File: src/rtl/board_check.sv
// Shot-resolution and ship-map stage for the battleship game: per-side ship/shot maps, shot classification, ship counts, win flag.
// Optional feature: define BOARD_CHECK_REPEAT_EN to report repeat shots; otherwise a repeat is a plain miss.
module board_check #(
  parameter int ROWS      = 5,
  parameter int COLS      = 5,
  parameter int MAX_SHIPS = 5
) (
  input  logic                           clk,
  input  logic                           rst,
  input  logic                           new_game,
  input  logic                           place_en,
  input  logic                           place_side,
  input  logic [$clog2(ROWS)-1:0]        place_row,
  input  logic [$clog2(COLS)-1:0]        place_col,
  input  logic                           shot_req,
  input  logic                           shot_side,
  input  logic [$clog2(ROWS)-1:0]        shot_row,
  input  logic [$clog2(COLS)-1:0]        shot_col,
  output logic                           busy,
  output logic                           done,
  output logic                           hit,
  output logic                           repeat_shot,
  output logic                           invalid,
  output logic                           win,
  output logic [$clog2(MAX_SHIPS+1)-1:0] ships_p,
  output logic [$clog2(MAX_SHIPS+1)-1:0] ships_pc
);
  // state  | meaning
  // IDLE   | accept placements and shot requests
  // LOOKUP | register target cell bits and range check
  // UPDATE | classify shot, update maps, counts and flags
  // RESP   | done pulse, result valid
  localparam int RW = $clog2(ROWS);
  localparam int CW = $clog2(COLS);
  localparam int SW = $clog2(MAX_SHIPS + 1);
  localparam int N  = ROWS * COLS;
  localparam logic [RW:0]   ROWS_L = (RW + 1)'(ROWS);
  localparam logic [CW:0]   COLS_L = (CW + 1)'(COLS);
  localparam logic [N-1:0]  ONE    = {{(N - 1){1'b0}}, 1'b1};
  localparam logic [SW-1:0] MAX_L  = SW'(MAX_SHIPS);

  typedef enum logic [1:0] {S_IDLE, S_LOOKUP, S_UPDATE, S_RESP} state_t;
  state_t r_state, w_next;

  logic [N-1:0]  r_occ  [2];
  logic [N-1:0]  r_shot [2];
  logic [SW-1:0] r_cnt  [2];
  logic          r_side;
  logic [RW-1:0] r_row;
  logic [CW-1:0] r_col;
  logic          r_tgt_occ, r_tgt_shot, r_tgt_inv;
  logic          r_hit, r_rep, r_inv, r_win;

  logic          w_clr;
  logic [6:0]    w_pl_idx, w_sh_idx;
  logic [N-1:0]  w_pl_mask, w_sh_mask;
  logic          w_pl_ok, w_sh_inv, w_tgt;
  logic          w_hit, w_rep, w_mark;
  logic [SW-1:0] w_cnt_after;

  assign w_clr = rst | new_game;

  always_ff @(posedge clk) begin
    if (w_clr) r_state <= S_IDLE;
    else       r_state <= w_next;
  end

  always_comb begin
    w_next = r_state;
    case (r_state)
      S_IDLE:   if (shot_req) w_next = S_LOOKUP;
      S_LOOKUP: w_next = S_UPDATE;
      S_UPDATE: w_next = S_RESP;
      S_RESP:   w_next = S_IDLE;
      default:  w_next = S_IDLE;
    endcase
  end

  assign w_pl_idx  = 7'(place_row) * 7'(COLS) + 7'(place_col);
  assign w_pl_mask = ONE << w_pl_idx;
  assign w_pl_ok   = (r_state == S_IDLE) && !shot_req && place_en
                     && ({1'b0, place_row} < ROWS_L) && ({1'b0, place_col} < COLS_L)
                     && !(|(r_occ[place_side] & w_pl_mask))
                     && (r_cnt[place_side] != MAX_L);

  // Out-of-range coordinates may alias an in-range index; the range flag overrides them.
  assign w_sh_idx  = 7'(r_row) * 7'(COLS) + 7'(r_col);
  assign w_sh_mask = ONE << w_sh_idx;
  assign w_sh_inv  = !(({1'b0, r_row} < ROWS_L) && ({1'b0, r_col} < COLS_L));
  assign w_tgt     = ~r_side;

  assign w_hit = !r_tgt_inv && !r_tgt_shot && r_tgt_occ;
`ifdef BOARD_CHECK_REPEAT_EN
  assign w_rep = !r_tgt_inv && r_tgt_shot;
`else
  assign w_rep = 1'b0;
`endif
  assign w_mark      = !r_tgt_inv && !w_rep;
  assign w_cnt_after = w_hit ? r_cnt[w_tgt] - SW'(1) : r_cnt[w_tgt];

  always_ff @(posedge clk) begin
    if (w_clr) begin
      r_occ[0]   <= '0;
      r_occ[1]   <= '0;
      r_shot[0]  <= '0;
      r_shot[1]  <= '0;
      r_cnt[0]   <= '0;
      r_cnt[1]   <= '0;
      r_side     <= 1'b0;
      r_row      <= '0;
      r_col      <= '0;
      r_tgt_occ  <= 1'b0;
      r_tgt_shot <= 1'b0;
      r_tgt_inv  <= 1'b0;
      r_hit      <= 1'b0;
      r_rep      <= 1'b0;
      r_inv      <= 1'b0;
      r_win      <= 1'b0;
    end else begin
      if (w_pl_ok) begin
        r_occ[place_side] <= r_occ[place_side] | w_pl_mask;
        r_cnt[place_side] <= r_cnt[place_side] + SW'(1);
      end
      case (r_state)
        S_IDLE: if (shot_req) begin
          r_side <= shot_side;
          r_row  <= shot_row;
          r_col  <= shot_col;
        end
        S_LOOKUP: begin
          r_tgt_inv  <= w_sh_inv;
          r_tgt_occ  <= |(r_occ[w_tgt] & w_sh_mask);
          r_tgt_shot <= |(r_shot[w_tgt] & w_sh_mask);
        end
        S_UPDATE: begin
          r_inv <= r_tgt_inv;
          r_rep <= w_rep;
          r_hit <= w_hit;
          r_win <= (w_cnt_after == '0);
          if (w_mark) r_shot[w_tgt] <= r_shot[w_tgt] | w_sh_mask;
          r_cnt[w_tgt] <= w_cnt_after;
        end
        default: ;
      endcase
    end
  end

  assign busy        = (r_state != S_IDLE);
  assign done        = (r_state == S_RESP);
  assign hit         = r_hit;
  assign repeat_shot = r_rep;
  assign invalid     = r_inv;
  assign win         = r_win;
  assign ships_p     = r_cnt[0];
  assign ships_pc    = r_cnt[1];
endmodule

File: config.mk
export PLATFORM = asap7
export DESIGN_NAME = board_check
export DESIGN_NICKNAME = d
export VERILOG_FILES = /design/src/rtl/board_check.sv
export SDC_FILE = /design/constraint.sdc
export NUM_CORES = 1
export LEC_CHECK = 0
export CAP_MARGIN = 20
export CORE_MARGIN = 0.5
export CORE_UTILIZATION = 35
export CORNER = BC
export DETAILED_ROUTE_END_ITERATION = 10
export DONT_BUFFER_PORTS = 1
export PLACE_DENSITY = 0.49
export SYNTH_ARGS = -nofsm -noshare
export SYNTH_HDL_FRONTEND = slang
export SYNTH_SLANG_ARGS = --single-unit
export TNS_END_PERCENT = 10
File: constraint.sdc
# times in ps, capacitances in fF
create_clock -name clk -period 1020 [get_ports clk]
set_input_delay 255 -clock clk [delete_from_list [all_inputs] [get_ports clk]]
set_output_delay 255 -clock clk [all_outputs]
set_load 2 [all_outputs]
## Word level (Yosys, flattened, before mapping)

Memories as Yosys holds them, arrays and structs flattened.
Index checks and enable logic that the tools add are counted.

- Add/subtract/negate cells: 4
- $mul: 2
- $lt $le $gt $ge: 4
- Equality and inequality tests: 5
- Shift-type cells: 2
- Multiplexer cells: 27
- Bitwise gates (word level): 7
- Reductions and logical operators: 25

Operator list:

| cell | count |
|---|---|
| OR reduction 25 bit | 5 |
| AND 25 bit | 3 |
| 2-to-1 mux 25 bit | 2 |
| bitwise OR 25 bit | 2 |
| left shift 1 x 7 -> 25 bit (first input constant) | 2 |
| 2-to-1 mux 1 bit | 20 |
| adder 6 x 3 -> 7 bit | 2 |
| < comparator 3 bit (second input constant) | 4 |
| multiplier 3 x 3 -> 6 bit (second input constant) | 2 |
| logical AND 1 bit | 9 |
| 2-to-1 mux 3 bit | 3 |
| case mux 2 bit (4 select lines) | 1 |
| OR reduction 3 bit | 2 |
| logical NOT 1 bit | 5 |
| == test 2 bit (second input constant) | 2 |
| adder 3 x 1 -> 3 bit (second input constant) | 1 |
| logical NOT 3 bit | 1 |
| != test 3 bit (second input constant) | 1 |
| subtractor 3 x 1 -> 3 bit (second input constant) | 1 |
| == test 2 x 1 -> 1 bit (second input constant) | 1 |
| logical NOT 2 bit | 1 |
| 2-to-1 mux 2 bit | 1 |
| != test 2 bit (second input constant) | 1 |
| AND reduction 2 bit | 1 |
| other kinds (3) | 3 |

- Bits in registers: 15
- Memory bits (writable): 106
- Word-level logic and storage cells: 89
- Memories kept: 3

Memory list:

| memory | words | bits a word | rd ports | clocked after Yosys merged registers in | write ports | line | text |
|---|---|---|---|---|---|---|---|
| r_occ | 2 | 25 | 2 | 0 | 2 | 45 | `logic [N-1:0] r_occ [2];` |
| r_shot | 2 | 25 | 1 | 0 | 2 | 46 | `logic [N-1:0] r_shot [2];` |
| r_cnt | 2 | 3 | 4 | 0 | 2 | 47 | `logic [SW-1:0] r_cnt [2];` |

## Logic depth before layout (Yosys ltp)

Gate-level depths: netlist (run 1).

- Depth in word-level cells: 14
- Mapped depth: 13
- Depth with buffers taken out: 11

## Worst setup path before layout (run 1)

Ideal clock, no wire load.

- Kind: input -> register
- Start: input port place_row[0]
- End: memory r_occ[0][11] (netlist bit)
- Library setup time: 15.3 ps
- Arrival time: 525.8 ps
- Data required time: 1,004.7 ps
- Setup slack: 478.9 ps
- Stages: 11
- Path buffers: 2
- Cells stage by stage: FAx1 INVx1 AO33x2 XNOR2x1 OR4x1 OA211x2 AND2x4 AND3x2 BUFx12f BUFx12f OAI21x1

RTL lines:

| what | line | text |
|---|---|---|
| start, declared | 13 | `input logic [$clog2(ROWS)-1:0] place_row,` |
| end, declared | 45 |  |

==> impl_metrics.csv, run 1 <==
group,metric,value,unit
status,outcome,"finished clean",
floorplanning,die_area,376,sq um
route,vias,8604,
sta,relSlewSlack,32.6,%
finish,antennaDiodeCount,0,
critical_path,ff2ff_setup_slack,642,ps
sta,setup_viol,0,
critical_path,cp_data_arrival_time,622,ps
logic_synthesis,syn_inst,989,
grt,grt_start_max_net_pins,60,
clocking,root_buffer,"BUFx4",
floorplanning,io_pins,31,
critical_path,path_max_fanout,41,
finish,final_cells,1076,
power_and_ir_drop,powerDensity,4020,nW/um^2
critical_path,setup.worst_path.start,"place_row[0]",
clocking,cts_buffers,17,
critical_path,worst_path_max_delay_cell,"NAND3x1",
clocking,cts-htree-levels,4,
logic_synthesis,synth.largest_area_cell,"DFFHQNx1",
critical_path,worstPathCellList,"FAx1 -> INVx1 -> AO33x2 -> XNOR2x1 -> OR3x1 -> OA211x2 -> NAND3x1 -> OA211x2 -> AO221x1",
placed_design,hpwlAfterDp,1.97,mm
critical_path,worst-r2r-cell-count,10,
critical_path,crit_family,"compound AO/OA/AOI/OAI gates",
clocking,cts_hold_buf,0,
critical_path,cp-endpoint,"r_cnt[1][0]",
clocking,insertion_delay,64,ps
logic_synthesis,ys.flop_type,"DFFHQNx1",
sta,finalCriticalPeriod,571,ps
floorplanning,std_cell_rows,67,
sta,rsz0062_at_grt,"no",
route,drt_iter0_drc,157,
critical_path,cpMostUsedCell,"OA211x2",
clocking,cts_tree,"done",
finish,drive_gt1_share,28.8,%
logic_synthesis,synth-seq-area-share,29.8,%
critical_path,crit_path_start_kind,"primary input",
floorplanning,start_util,35.8,%
sta,hold_viol,0,
critical_path,critical-path-max-stage-delay,92,ps
grt,grt_pass1_vias,7762,
grt,grt_pass1_wl,4.44,mm
route,wl_per_cell,2.73,microns
route,wl_m2,1.29,mm
route,drc,0,
power_and_ir_drop,leakagePower,0.0828,uW
critical_path,critPathRequiredTime,1071,ps
sta,layout_setup_ws,449,ps
finish,fillCellCount,1623,
route,drt-pass1-iter-count,4,
critical_path,worst-path-buf-inv,1,
logic_synthesis,syn_area,118,sq um
logic_synthesis,synth_cell_types,49,
sta,slew_violations,0,
critical_path,r2r-start,"r_row[0]",
finish,multi_input_area,72.8,sq um
grt,gr-total-overflow,0,
finish,area_delta_synth_final,2.77,%
finish,seq_area,35.3,sq um
critical_path,timing.rr.end,"r_tgt_shot",
placed_design,gp_congestion,0.565,
logic_synthesis,avgSynthCellArea,0.120,sq um
route,routed_wl,2.94,mm
clocking,cts.sinks,121,
logic_synthesis,async_flop_share,0,%
route,vias_per_cell,8.00,
clocking,postCtsSetupRepairBufs,0,
logic_synthesis,ys_ff_latch,121,
sta,fin_setup_tns,0,ps
sta,finClkSkew,3.82,ps
floorplanning,chipHeight,19.4,microns
placed_design,place_ws,385,ps
logic_synthesis,synth_top_area_share,29.8,%
route,wl_m3,1.41,mm
power_and_ir_drop,p_total,489,uW
grt,grt.total_usage,9.43,%
sta,tightest_slew,216,ps
clocking,clock_path_buffers,2,
placed_design,dp.cells,1045,
power_and_ir_drop,ir_drop,0.00120,V
sta,post-route-period-util,56.0,%
route,wl_m4,186,microns
clocking,cts-resized-gates,0,
critical_path,cp.depth,9,
route,ant_nets,0,
sta,max_freq,1750,MHz
finish,nets,953,
logic_synthesis,synth_fp_nets,1012,
job,maxCapViolations,0,
logic_synthesis,ys_warn_count,1,
placed_design,io_buffers,0,
floorplanning,core_area,331,sq um
worst_hold_path,hp-class,"reg -> reg",
logic_synthesis,synth.area.top_cells,"DFFHQNx1 30%, OR3x1 7.4%, AO21x1 7.0%",
critical_path,path_class,"in -> reg",
critical_path,end_kind,"flip-flop",
clocking,clk_pin_slew,11,ps
floorplanning,dieWidth,19.4,microns
## cell usage after synthesis, types with 2 or more instances
cell type and n:
AO33x2 2, BUFx6f 5, NAND2x1 52, DFFHQNx1 121, OR3x1 100, AND4x1 10, AND5x1 5, OR2x2 16
NOR2x1 15, BUFx3 4, OAI22x1 4, AOI21x1 28, AO32x1 7, NAND3x1 2, AOI211x1 10, OA22x2 4
XNOR2x1 2, BUFx2 70, OA21x2 59, AND2x4 2, OR5x1 6, INVx1 77, BUFx4f 2, OA211x2 33
AND2x2 86, OAI21x1 58, FAx1 4, AO221x1 2, AND3x1 21, OR4x1 48, AO31x2 2, XNOR2x2 12
AO21x1 95, NOR3x1 2, BUFx12f 2, XOR2x2 8
## cell families after synthesis
logic type                 Yosys count  synth area share, %
AOI/OAI and AO/OA                  308                 28.4
xor gates and xnor gates            23                 3.15
adders and majority gates            5                0.800
buffers and inverters              160                 8.70
DFF                                121                 29.8
other                                1               0.0369
and+or+nand+nor                    371                 29.1
## report_power, final
group / internal, uW / switching (uW)
combinational: 28.8 / 43.1
clock: 155 / 78.4
sequential: 181 / 2.20
total: 365 / 124
## registers in the layout, indices dropped and copies added (netlist names)
register,cells
hit,1
invalid,1
r_cnt,6
r_col,3
r_occ,50
r_row,3
r_shot,50
r_side,1
r_state,2
r_tgt_inv,1
r_tgt_occ,1
r_tgt_shot,1
win,1
## per-stage QoR
stage	instance area, sq um	utilization [%]	hold slack (ps)
detailed placement	116	35.0	35.8
floorplan	118	-	34.2
CTS	122	36.8	36.1
global placement	116	35.0	35.3
global route	122	36.8	36.7
finish	122	36.8	35.7
## metal layers
layer	vias up	share of wire, %	track usage, %
M1	3359	-	-
M7	-	0	0
M4	50	6.3	2.68
M2	4816	44	23.0
M3	379	48	18.3
M6	0	0	0
M5	0	1.7	1.78
## cell type report
cell class / instances / share of cell area (%)
Sequential cell: 121 / 29.0
Clock buffer: 29 / 4.68
Timing Repair Buffer: 5 / 0.359
Tap cell: 134 / 3.21
Tie cell: 1 / 0.0359
Multi-Input combinational cell: 707 / 59.8
Clock inverter: 2 / 0.120
Inverter: 77 / 2.78
## layout by cell type, fill, tap and decap left out, drive strengths merged, types with 6 or more instances in the layout
| master | n |
|---|---|
| INV | 79 |
| NOR2 | 15 |
| OA211 | 33 |
| AO21 | 95 |
| AND3 | 23 |
| AO32 | 7 |
| OR4 | 48 |
| OR5 | 6 |
| OAI21 | 58 |
| AND4 | 11 |
| OR3 | 101 |
| NAND2 | 52 |
| XOR2 | 9 |
| AND2 | 88 |
| DFFHQN | 121 |
| OA21 | 59 |
| OR2 | 17 |
| AOI211 | 10 |
| AOI21 | 28 |
| XNOR2 | 14 |
| BUF | 34 |
| AND5 | 6 |
## worst min path at each step
stage / from / endpoint / cells after the start
floorplan: r_shot[0][2] / r_shot[0][2] / 1
global placement: r_shot[0][2] / r_shot[0][2] / 1
detailed placement: r_shot[0][2] / r_shot[0][2] / 1
CTS: r_shot[0][3] / r_shot[0][3] / 1
global route: r_shot[0][3] / r_shot[0][3] / 1
finish: r_shot[1][3] / r_shot[1][3] / 1
No activity file was read; power rests on OpenSTA's default activity.
==> run 2, diff against run 1 <==
==> constraint.sdc (replaced) <==
# times in ps, capacitances in fF
create_clock -name clk -period 580 [get_ports clk]
set_input_delay 145 -clock clk [delete_from_list [all_inputs] [get_ports clk]]
set_output_delay 145 -clock clk [all_outputs]
set_load 2 [all_outputs]
==> run 2 against run 1 <==
Compared with the run above:
- die area unchanged
- largest cell class unchanged
- setup slack got worse by 310 ps
- highest routed layer unchanged
- first-iteration DRC count grew 55%
- combinational power grew 76%
- sequential power grew 76%
- routed wire length shrank 1.3%
- core utilization is 0.23 points higher
- cell area up 0.64%
- flip-flop and latch count unchanged
- largest power group unchanged
==> impl_metrics.csv, run 2 (synthesis results as in run 1) <==
group,metric,value,unit
clocking,cts_tree,"done",
critical_path,end_kind,"flip-flop",
clocking,cts_buffers,17,
route,drt_iter0_drc,243,
clocking,postCtsSetupRepairBufs,0,
floorplanning,dieWidth,19.4,microns
placed_design,gp_congestion,0.553,
sta,slew_violations,0,
worst_hold_path,hp-class,"reg -> reg",
placed_design,io_buffers,0,
clocking,clk_pin_slew,12,ps
grt,grt_pass1_wl,4.39,mm
grt,m3_usage,18.0,%
clocking,cts-resized-gates,0,
floorplanning,io_pins,31,
finish,mostFrequentLayoutCell,"DFFHQNx1",
route,drt-pass1-iter-count,3,
sta,relSlewSlack,35.6,%
grt,grt.total_usage,9.33,%
finish,seq_area,35.3,sq um
placed_design,hpwlAfterDp,1.97,mm
sta,post-route-period-util,76.5,%
floorplanning,chipHeight,19.4,microns
power_and_ir_drop,powerDensity,7280,nW/um^2
route,vias,8765,
critical_path,path_class,"in -> reg",
grt,grt_pass1_vias,7601,
clocking,cts_hold_buf,0,
route,wl_per_cell,2.69,microns
sta,hold_viol,0,
clocking,insertion_delay,64,ps
clocking,cts-htree-levels,4,
critical_path,critPathRequiredTime,626,ps
sta,rsz0062_at_grt,"no",
power_and_ir_drop,ir_drop,0.00207,V
finish,multi_input_area,72.8,sq um
route,ant_nets,0,
grt,grt_start_max_net_pins,60,
power_and_ir_drop,leakagePower,0.0837,uW
route,vias_per_cell,8.12,
route,routed_wl,2.90,mm
finish,nets,955,
clocking,clock_path_buffers,2,
clocking,root_buffer,"BUFx4",
finish,drive_gt1_share,29.0,%
sta,setup_viol,0,
sta,fin_setup_tns,0,ps
floorplanning,core_area,331,sq um
finish,antennaDiodeCount,0,
critical_path,path_max_fanout,14,
finish,fillCellCount,1651,
critical_path,cp_data_arrival_time,490,ps
route,drc,0,
placed_design,place_ws,84.8,ps
grt,gr-total-overflow,0,
sta,tightest_slew,206,ps
grt,grt-busiest-layer,"M2",
job,maxCapViolations,0,
clocking,cts.sinks,121,
sta,finalCriticalPeriod,444,ps
grt,grt.m4_usage,1.83,%
floorplanning,die_area,376,sq um
critical_path,crit_path_start_kind,"primary input",
sta,max_freq,2250,MHz
finish,area_delta_synth_final,3.42,%
sta,finClkSkew,4.53,ps
finish,top_regs,"r_occ x50, r_shot x50, r_cnt x6",
floorplanning,std_cell_rows,67,
floorplanning,start_util,35.8,%
sta,layout_setup_ws,136,ps
status,outcome,"finished clean",
finish,final_cell_mix,"120 x DFFHQNx1, 100 x OR3x1, 95 x AO21x1",
grt,grt_util_m2,23.5,%
==> run 2: cell type report <==
type	count	share of cell area, %
clock inverter	5	0.345
clock buffer	27	4.87
tie	1	0.0357
inverter	77	2.76
multi-input combinational	707	59.4
tap	134	3.19
timing repair buffer	7	0.548
sequential	121	28.8
==> run 2: through the flow <==
| step | hold WS (ps) | std cells | area [sq um] | power (uW) | utilization [%] |
|---|---|---|---|---|---|
| detailed placement | 35.6 | 1047 | 116 | 459 | 35.1 |
| floorplan | 34.2 | 989 | 118 | 456 | - |
| finish | 35.9 | 1079 | 122 | 891 | 37.0 |
| CTS | 36.0 | 1079 | 122 | 896 | 37.0 |
| global placement | 35.5 | 1047 | 116 | 459 | 35.1 |
| global route | 36.8 | 1079 | 122 | 912 | 37.0 |
==> run 2: metal layers <==
metal / part of all wire [%] / wire length [microns] / vias to the layer above
M1: - / - / 3365
M2: 45 / 1300 / 4971
M3: 48 / 1390 / 381
M4: 5.4 / 158 / 48
M5: 1.7 / 48 / 0
M6: 0 / 0 / 0
M7: 0 / 0 / -
==> run 2: worst paths after layout <==
kind,from,end,slack [ps],cells past startpoint
setup / recovery,place_row[0],r_occ[1][6],136,9
hold / removal,r_shot[0][2],r_shot[0][2],36,1
setup reg to reg,r_row[0],r_tgt_shot,205,10
hold reg to reg,r_shot[0][2],r_shot[0][2],36,1
==> run 2: power by group <==
| part | internal, uW | leakage (uW) | switching (uW) | total (uW) |
|---|---|---|---|---|
| Combinational | 51.2 | 0.0577 | 75.4 | 127 |
| Sequential | 318 | 0.0200 | 4.24 | 322 |
| Clock | 295 | 0.00606 | 147 | 442 |
| Total | 665 | 0.0837 | 227 | 891 |
==> run 2: critical path: stages <==
cell and delay, ps:
FAx1 56, INVx1 24, AO33x2 36, XNOR2x1 31
NAND2x1 29, OA211x2 30, AND3x1 50, NAND2x1 60
OAI21x1 22
==> run 3, diff against run 2 <==
--- a/config.mk
+++ b/config.mk
@@ -5,6 +5,7 @@
 export SDC_FILE = /design/constraint.sdc
 export NUM_CORES = 1
 export LEC_CHECK = 0
+export ABC_AREA = 1
 export CAP_MARGIN = 20
 export CORE_MARGIN = 0.5
 export CORE_UTILIZATION = 35
==> constraint.sdc (replaced) <==
# times in ps, capacitances in fF
create_clock -name clk -period 410 [get_ports clk]
set_input_delay 102.5 -clock clk [delete_from_list [all_inputs] [get_ports clk]]
set_output_delay 102.5 -clock clk [all_outputs]
set_load 2 [all_outputs]
==> run 3 against run 2 <==
Compared with the run above:
- global-route usage is 0.78 points lower
- sequential share of layout area is 2.4 points lower
- cell count is 5.6% higher
==> impl_metrics.csv, run 3 <==
group,metric,value,unit
finish,nets,1011,
power_and_ir_drop,ir_drop,0.00376,V
sta,layout_setup_ws,34.2,ps
route,wl_m2,1.19,mm
placed_design,gp_congestion,0.563,
route,routed.top_layer,"M5",
floorplanning,core_area,350,sq um
job,maxCapViolations,0,
clocking,cts_hold_buf,0,
finish,antennaDiodeCount,0,
power_and_ir_drop,leakagePower,0.0869,uW
logic_synthesis,syn_area,125,sq um
logic_synthesis,synth_top_area_share,28.3,%
floorplanning,io_pins,31,
power_and_ir_drop,powerDensity,9160,nW/um^2
placed_design,placed_area,128,sq um
sta,finClkSkew,4.64,ps
logic_synthesis,ys_ff_latch,121,
route,vias_per_cell,7.16,
route,drc,0,
floorplanning,start_util,35.6,%
logic_synthesis,synth_fp_nets,1012,
sta,setup_viol,0,
finish,mostFrequentLayoutCell,"DFFHQNx1",
finish,area_delta_synth_final,7.21,%
placed_design,hpwlAfterDp,1.98,mm
critical_path,path_max_fanout,40,
placed_design,place_ws,-15.2,ps
critical_path,cp_data_arrival_time,433,ps
logic_synthesis,synth_commonest_cells,"121 x DFFHQNx1, 117 x NAND2x1, 104 x NOR2x1",
grt,grt_pass1_vias,7389,
critical_path,critPathRequiredTime,468,ps
clocking,cts_buffers,17,
logic_synthesis,synth-seq-area-share,28.3,%
route,wl_m3,1.32,mm
logic_synthesis,avgSynthCellArea,0.126,sq um
finish,final_cell_mix,"120 x DFFHQNx1, 116 x NAND2x1, 104 x NOR2x1",
grt,gr-total-overflow,0,
route,ant_nets,0,
logic_synthesis,syn_inst,989,
route,drt_iter0_drc,185,
route,vias,8154,
finish,final_area,134,sq um
logic_synthesis,synth.most_common_cell,"DFFHQNx1",
status,outcome,"finished clean",
logic_synthesis,synth.area.top_cells,"DFFHQNx1 28%, NAND3x1 9.8%, NAND2x1 8.2%",
sta,max_freq,2660,MHz
sta,relSlewSlack,43.6,%
finish,multi_input_area,80.8,sq um
critical_path,end_kind,"flip-flop",
placed_design,io_buffers,0,
sta,rsz0062_at_grt,"no",
clocking,clk_pin_slew,12,ps
floorplanning,std_cell_rows,69,
sta,post-route-period-util,91.7,%
floorplanning,die_area,395,sq um
route,drt-pass1-iter-count,3,
route,routed_wl,2.66,mm
logic_synthesis,ys_warn_count,1,
clocking,clock_path_buffers,2,
clocking,insertion_delay,64,ps
logic_synthesis,synth_cell_types,38,
floorplanning,dieWidth,19.9,microns
floorplanning,chipHeight,19.9,microns
sta,slew_violations,0,
logic_synthesis,synth.largest_area_cell,"DFFHQNx1",
grt,grt_start_max_net_pins,69,
logic_synthesis,ys.flop_type,"DFFHQNx1",
finish,drive_gt1_share,21.6,%
critical_path,path_class,"in -> reg",
route,wl_m4,112,microns
clocking,postCtsSetupRepairBufs,0,
finish,top_regs,"r_occ x50, r_shot x50, r_cnt x6",
route,wl_per_cell,2.34,microns
sta,finalCriticalPeriod,376,ps
clocking,cts-htree-levels,4,
clocking,cts.sinks,121,
sta,hold_viol,0,
finish,seq_area,35.3,sq um
clocking,root_buffer,"BUFx4",
logic_synthesis,async_flop_share,0,%
sta,tightest_slew,181,ps
finish,fillCellCount,1692,
critical_path,crit_path_start_kind,"primary input",
grt,grt.total_usage,8.55,%
clocking,cts_tree,"done",
clocking,cts-resized-gates,0,
worst_hold_path,hp-class,"reg -> reg",
grt,grt_pass1_wl,4.11,mm
==> run 3: critical path, stage by stage <==
cell     delay, ps
FAx1            46
INVx1           14
NAND2x1          9
INVx1           12
XOR2x2          33
BUFx3           20
NAND2x2          8
INVx1           11
NAND2x1         12
OAI22x1         12
NOR2x1          19
NAND3x2         16
NOR2x2          16
BUFx24          25
NAND3x1         27
OAI21x1         12
==> run 3: layout make-up <==
cell class | count | area share (%)
Tap cell | 138 | 3.01
Sequential cell | 121 | 26.4
Timing Repair Buffer | 36 | 2.93
Clock buffer | 19 | 3.18
Multi-Input combinational cell | 726 | 60.5
Inverter | 85 | 2.82
Clock inverter | 13 | 1.12
Tie cell | 1 | 0.0328
==> run 3: where the power goes <==
group          internal (uW)  leakage (uW)  switching [uW]
sequential               449        0.0200            3.47
combinational           74.9        0.0617             144
clock                    319       0.00514             232
total                    843        0.0869             380
==> run 3: through the flow <==
stage | cells | util (%) | hold slack [ps] | power, uW | TNS, ps
final | 1139 | 38.1 | 35.2 | 1220 | 0
after floorplan | 989 | - | 34.0 | 668 | 0
after CTS | 1139 | 38.1 | 35.2 | 1230 | 0
after detailed placement | 1107 | 36.5 | 34.9 | 687 | -425
after global routing | 1139 | 38.1 | 36.3 | 1260 | 0
after global placement | 1107 | 36.5 | 34.7 | 688 | -450
==> run 3: cells by family after synthesis <==
family | after synthesis | synth area share, %
buf+inv | 141 | 6.85
compound gates | 282 | 26.1
xor+xnor | 18 | 2.33
fa+ha+maj | 5 | 0.761
simple gates | 421 | 35.6
other cells | 1 | 0.0351
flops | 121 | 28.3
==> run 3: per-layer routing <==
layer / vias up / track usage (%)
M1: 3308 / -
M2: 4559 / 20.5
M3: 244 / 17.1
M4: 43 / 2.06
M5: 0 / 1.80
M6: 0 / 0
M7: - / 0
==> run 3: path summary, 6_finish.rpt <==
check	start	to	slack [ps]	cells past startpoint
setup / recovery	place_row[2]	r_occ[1][2]	34	16
hold / removal	r_occ[1][20]	r_occ[1][20]	35	1
hold reg to reg	r_occ[1][20]	r_occ[1][20]	35	1
setup reg to reg	r_row[2]	r_tgt_shot	80	12
